`config.mk`:
```
export PLATFORM = asap7
export DESIGN_NAME = isqrt_seq
export DESIGN_NICKNAME = d
export VERILOG_FILES = /design/src/rtl/isqrt_seq.sv
export SDC_FILE = /design/constraint.sdc
export NUM_CORES = 2
export LEC_CHECK = 0
export ABC_AREA = 0
export BUFFER_PORTS_ARGS = -buffer_cell BUFx2_ASAP7_75t_R
export CAP_MARGIN = 20
export CORE_AREA = 2.5 2.5 34.6 41.1
export CORNER = BC
export CTS_CLUSTER_DIAMETER = 5
export DETAILED_ROUTE_END_ITERATION = 12
export DIE_AREA = 0 0 37.1 43.6
export PLACE_DENSITY = 0.82
export SLEW_MARGIN = 20
export SYNTH_ARGS = -nofsm -noshare
export SYNTH_HDL_FRONTEND = slang
export SYNTH_SLANG_ARGS = --single-unit
```
`constraint.sdc`:
```
# times in ps, capacitances in fF
create_clock -name clock -period 1750 [get_ports clock]
set_clock_uncertainty 10 [all_clocks]
set_input_delay 175 -clock clock [delete_from_list [all_inputs] [get_ports clock]]
set_output_delay 175 -clock clock [all_outputs]
set_load 10 [all_outputs]
```
`src/rtl/isqrt_seq.sv`:
```
// Sequential integer square root: one result bit per trial, MSB first, using
// an internal pipelined squaring multiplier to test each candidate guess.
module isqrt_seq #(
    parameter int RES_W    = 32,
    parameter int MULT_LAT = 8
) (
    input  logic               clock,
    input  logic               reset,
    input  logic               start,
    input  logic [2*RES_W-1:0] value,
    output logic [RES_W-1:0]   result,
    output logic               done,
    output logic               busy
);

    localparam int OP_W  = 2 * RES_W;
    localparam int IDX_W = $clog2(RES_W);
    localparam int CNT_W = 5;

    localparam logic [IDX_W-1:0] IDX_TOP   = IDX_W'(RES_W - 1);
    localparam logic [CNT_W-1:0] WAIT_LAST = (MULT_LAT > 1) ? CNT_W'(MULT_LAT - 2) : '0;

    localparam logic [2:0] S_IDLE  = 3'd0;
    localparam logic [2:0] S_ISSUE = 3'd1;
    localparam logic [2:0] S_WAIT  = 3'd2;
    localparam logic [2:0] S_CHECK = 3'd3;
    localparam logic [2:0] S_DONE  = 3'd4;

    logic [2:0]       state_q,   state_d;
    logic [OP_W-1:0]  operand_q, operand_d;
    logic [RES_W-1:0] work_q,    work_d;
    logic [IDX_W-1:0] idx_q,     idx_d;
    logic [CNT_W-1:0] cnt_q,     cnt_d;
    logic [RES_W-1:0] result_q,  result_d;
    logic             done_q,    done_d;

    logic [RES_W-1:0]    trialBit;
    logic [RES_W-1:0]    guess;
    logic                issueFire;
    logic [OP_W-1:0]     prodPipe_q [MULT_LAT];
    logic [MULT_LAT-1:0] prodVld_q,  prodVld_d;
    logic [OP_W-1:0]     prodTop;
    logic                prodVld;
    logic                guessFits;

    always_comb begin
        trialBit        = '0;
        trialBit[idx_q] = 1'b1;
        guess           = work_q | trialBit;
    end

    // A start in ISSUE aborts, so that cycle's guess must not enter the pipe as valid.
    assign issueFire = (state_q == S_ISSUE) && !start;

    // Every accepted start flushes the valid tags, so products of an aborted operand are dropped.
    always_comb begin
        prodVld_d = '0;
        if (!start) begin
            prodVld_d[0] = issueFire;
            for (int i = 1; i < MULT_LAT; i++) begin
                prodVld_d[i] = prodVld_q[i-1];
            end
        end
    end

    always_ff @(posedge clock or negedge reset) begin
        if (!reset) begin
            for (int i = 0; i < MULT_LAT; i++) begin
                prodPipe_q[i] <= '0;
            end
            prodVld_q <= '0;
        end else begin
            if (issueFire) begin
                prodPipe_q[0] <= OP_W'(guess) * OP_W'(guess);
            end
            for (int i = 1; i < MULT_LAT; i++) begin
                prodPipe_q[i] <= prodPipe_q[i-1];
            end
            prodVld_q <= prodVld_d;
        end
    end

    assign prodTop   = prodPipe_q[MULT_LAT-1];
    assign prodVld   = prodVld_q[MULT_LAT-1];
    assign guessFits = prodVld && (prodTop <= operand_q);

    // Results are published from DONE even when a new start arrives in that same cycle.
    always_comb begin
        state_d   = state_q;
        operand_d = operand_q;
        work_d    = work_q;
        idx_d     = idx_q;
        cnt_d     = cnt_q;
        result_d  = result_q;
        done_d    = 1'b0;

        if (state_q == S_DONE) begin
            result_d = work_q;
            done_d   = 1'b1;
        end

        if (start) begin
            operand_d = value;
            work_d    = '0;
            idx_d     = IDX_TOP;
            cnt_d     = '0;
            state_d   = S_ISSUE;
        end else begin
            case (state_q)
                S_ISSUE: begin
                    cnt_d   = '0;
                    state_d = (MULT_LAT > 1) ? S_WAIT : S_CHECK;
                end
                S_WAIT: begin
                    if (cnt_q == WAIT_LAST) begin
                        state_d = S_CHECK;
                    end else begin
                        cnt_d = cnt_q + CNT_W'(1);
                    end
                end
                S_CHECK: begin
                    if (guessFits) begin
                        work_d = work_q | trialBit;
                    end
                    if (idx_q == '0) begin
                        state_d = S_DONE;
                    end else begin
                        idx_d   = idx_q - IDX_W'(1);
                        state_d = S_ISSUE;
                    end
                end
                S_DONE:  state_d = S_IDLE;
                default: state_d = S_IDLE;
            endcase
        end
    end

    always_ff @(posedge clock or negedge reset) begin
        if (!reset) begin
            state_q   <= S_IDLE;
            operand_q <= '0;
            work_q    <= '0;
            idx_q     <= '0;
            cnt_q     <= '0;
            result_q  <= '0;
            done_q    <= 1'b0;
        end else begin
            state_q   <= state_d;
            operand_q <= operand_d;
            work_q    <= work_d;
            idx_q     <= idx_d;
            cnt_q     <= cnt_d;
            result_q  <= result_d;
            done_q    <= done_d;
        end
    end

    assign result = result_q;
    assign done   = done_q;
    assign busy   = (state_q == S_ISSUE) || (state_q == S_WAIT) || (state_q == S_CHECK);

endmodule
```
==> results.py <==
metrics = {
    "placement": {
        "gp_congestion": 0.610,
        "post-dp-hpwl_mm": 11.3,
        "io_buffer_count": 100,
    },
    "synth": {
        "yosysWarnings": 1,
        "synth-seq-cells": 654,
        "yosysTopAreaCellShare_pct": 32.2,
        "avgSynthCellArea_um2": 0.133,
        "synthCells": 5795,
        "ys.flop_type": "DFFASRHQNx1",
        "synthTopCellsByCount": "1,592 x INVx1, 654 x DFFASRHQNx1, 548 x FAx1",
        "ys_seq_area_share_pct": 32.2,
        "async_reset_ff_share_pct": 100,
        "synth.distinct_cells": 51,
        "synthTopCellsByArea": "DFFASRHQNx1 32%, FAx1 15%, XNOR2x2 9.8%",
        "yosysMostFrequentCell": "INVx1",
        "synthesis.area_um2": 770,
        "yosysTopAreaCell": "DFFASRHQNx1",
    },
    "power": {
        "p_leak_nw": 526,
        "p_seq_share_pct": 39.2,
        "clkPwrFrac_pct": 49.2,
        "ir_drop_mv": 2.54,
        "p_comb_share_pct": 11.6,
        "p_sw_share_pct": 29.2,
        "p_int_mw": 1.07,
        "power_density_nw_per_um2": 1800,
        "power.switching_uw": 443,
        "power_mw": 1.52,
    },
    "floorplan": {
        "start_util_pct": 62.7,
        "core_area_um2": 1230,
        "die_w_um": 37.1,
        "dieArea_um2": 1620,
        "ios": 101,
        "die_h_um": 43.6,
        "rows": 142,
    },
    "finish": {
        "drive_gt1_share_pct": 30.4,
        "nets": 7070,
        "multi_input_area_um2": 437,
        "seq_area_um2": 248,
        "diodes": 0,
        "syn2layout_area_growth_pct": 9.51,
        "fillers": 5786,
    },
    "flow_run": {
        "maxCapViolCount": 0,
    },
    "timing": {
        "slew_headroom_pct": 8.95,
        "fin_tns_setup_ps": 0,
        "fmax_mhz": 988,
        "hold_viol": 0,
        "fin_crit_ps": 1012,
        "worstMarginPinSlew_ps": 291,
        "finalCritPeriodShare_pct": 57.8,
        "rsz0062_at_grt": "false",
        "setup_viol": 0,
        "hold_ws_ps": 7.69,
        "maxSlewViolCount": 0,
    },
    "detailed_routing": {
        "post_drt_wl_per_cell_um": 2.11,
        "drt_iter0_markers": 1418,
        "m4_length_mm": 1.64,
        "wl_m2_mm": 4.39,
        "first_pass_iters": 5,
        "via_per_inst": 6.87,
        "vias": 47200,
        "wl_m3_mm": 7.93,
        "wirelength_mm": 14.5,
        "drc": 0,
        "antenna_left": 0,
    },
    "critical_path": {
        "path_common_cell": "INVx1",
        "cpPeakStageDelay_ps": 95,
        "cp_max_fo": 32,
        "end_kind": "register",
        "startpoint_type": "register",
        "ff2ff_setup_slack_ps": 738,
        "required_ps": 1801,
        "criticalPathCategory": "reg2reg",
        "critPathArrivalTime_ps": 1062,
        "critPathSlowestCell": "INVx1",
    },
    "global_route": {
        "grt_pass1_vias": 45400,
        "grt_pass1_wl_mm": 23.0,
        "grt_max_degree": 141,
        "gr-total-overflow": 0,
        "track_usage_pct": 10.8,
    },
    "clock_network": {
        "cts_tree": "built",
        "cts_setup_buffers": 0,
        "cts_hold_buffers": 0,
        "cts_buffers": 74,
        "clk_pin_slew_ps": 10,
        "clk_latency_ps": 87,
        "htreeDepth": 3,
        "clkSinkCount": 654,
        "cts_root_buf": "BUFx8",
        "cts_buffer_depth": 3,
        "cts-resized-gates": 0,
    },
    "worst_hold_path": {
        "hold_class": "reg2reg",
    },
    "status": {
        "status": "finished, final reports clean",
    },
}
==> cell type report <==
cell class,instances,share of cell area (%)
timing repair buffer,132,1.32
tie,654,3.39
clock inverter,46,1.52
sequential,654,29.4
multi-input combinational,3345,51.8
tap,356,1.23
inverter,1594,8.28
clock buffer,89,3.00
==> worst paths after layout <==
path | from | to | cells past startpoint
worst min-delay path | prodPipe_q[295] | prodPipe_q[231] | 1
min in group asynchronous | reset | operand_q[7] | 1
worst min register to register | prodPipe_q[295] | prodPipe_q[231] | 1
max in group asynchronous | reset | prodPipe_q[372] | 4
worst max register to register | idx_q[2] | prodPipe_q[509] | 32
worst max-delay path | idx_q[2] | prodPipe_q[509] | 32
==> placed cells by master (no fill, tap or decap), drive strengths merged, types with 42 or more instances in the layout <==
cell type  Yosys  routed
AND2         359     359
AND3          71      71
AO21         182     182
BUF          201     221
DFFASRHQN    654     654
FA           548     548
INV         1594    1610
MAJ          302     302
NAND2        305     305
NOR2         225     225
OA21         171     171
OAI21         42      42
OR2          106     106
OR3           67      67
TIEHI          1     654
XNOR2        474     474
XOR2         239     239
==> critical path, delay by kind of cell (launching register included) <==
| kind | cells | cell delay (ps) |
|---|---|---|
| fa+ha+maj | 9 | 328 |
| xor+xnor | 3 | 76 |
| flops | 1 | 81 |
| compound gates | 6 | 111 |
| buf+inv | 8 | 208 |
| simple gates | 6 | 165 |
==> cell families (layout without fill, tap and decap cells) <==
group | count (synthesis) | count (layout) | synth area share, %
xor+xnor | 713 | 713 | 14.9
simple gates | 1194 | 1194 | 13.7
other cells | 1 | 654 | 0.00568
fa+ha+maj | 850 | 850 | 19.7
compound gates | 588 | 588 | 8.48
flops | 654 | 654 | 32.2
buf+inv | 1795 | 1861 | 11.0
==> flip-flops by register name, summed over array words and instances, names as in the netlist <==
name,count
idx_q,5
work_q,32
done,1
prodTop,63
operand_q,64
prodVld_q,8
prodPipe_q,441
cnt_q,5
state_q,3
result,32
==> routing by layer <==
metal	global-route usage [%]	vias to the layer above	share of wire, %
M1	-	16600	-
M2	22.9	27300	30
M3	24.5	2969	55
M4	2.32	358	11
M5	2.71	4	3.7
M6	0	2	0.014
M7	0	-	0.014
==> metrics by stage <==
stage	utilization (%)	instances	instance area (µm²)	setup slack, ps
after floorplan	-	6448	798	821
after global placement	65.5	6731	804	771
after detailed placement	65.5	6733	804	759
after CTS	68.6	6868	842	748
after global routing	68.7	6870	843	711
final	68.7	6870	843	738
==> power groups by stage <==
stage	Sequential (mW)	Combinational (mW)	Clock, mW
floorplan	0.598	0.148	0
global placement	0.601	0.170	0
detailed placement	0.603	0.174	0
CTS	0.595	0.175	0.754
global route	0.599	0.186	0.776
finish	0.594	0.176	0.747
No activity file was read; power rests on OpenSTA's default activity.
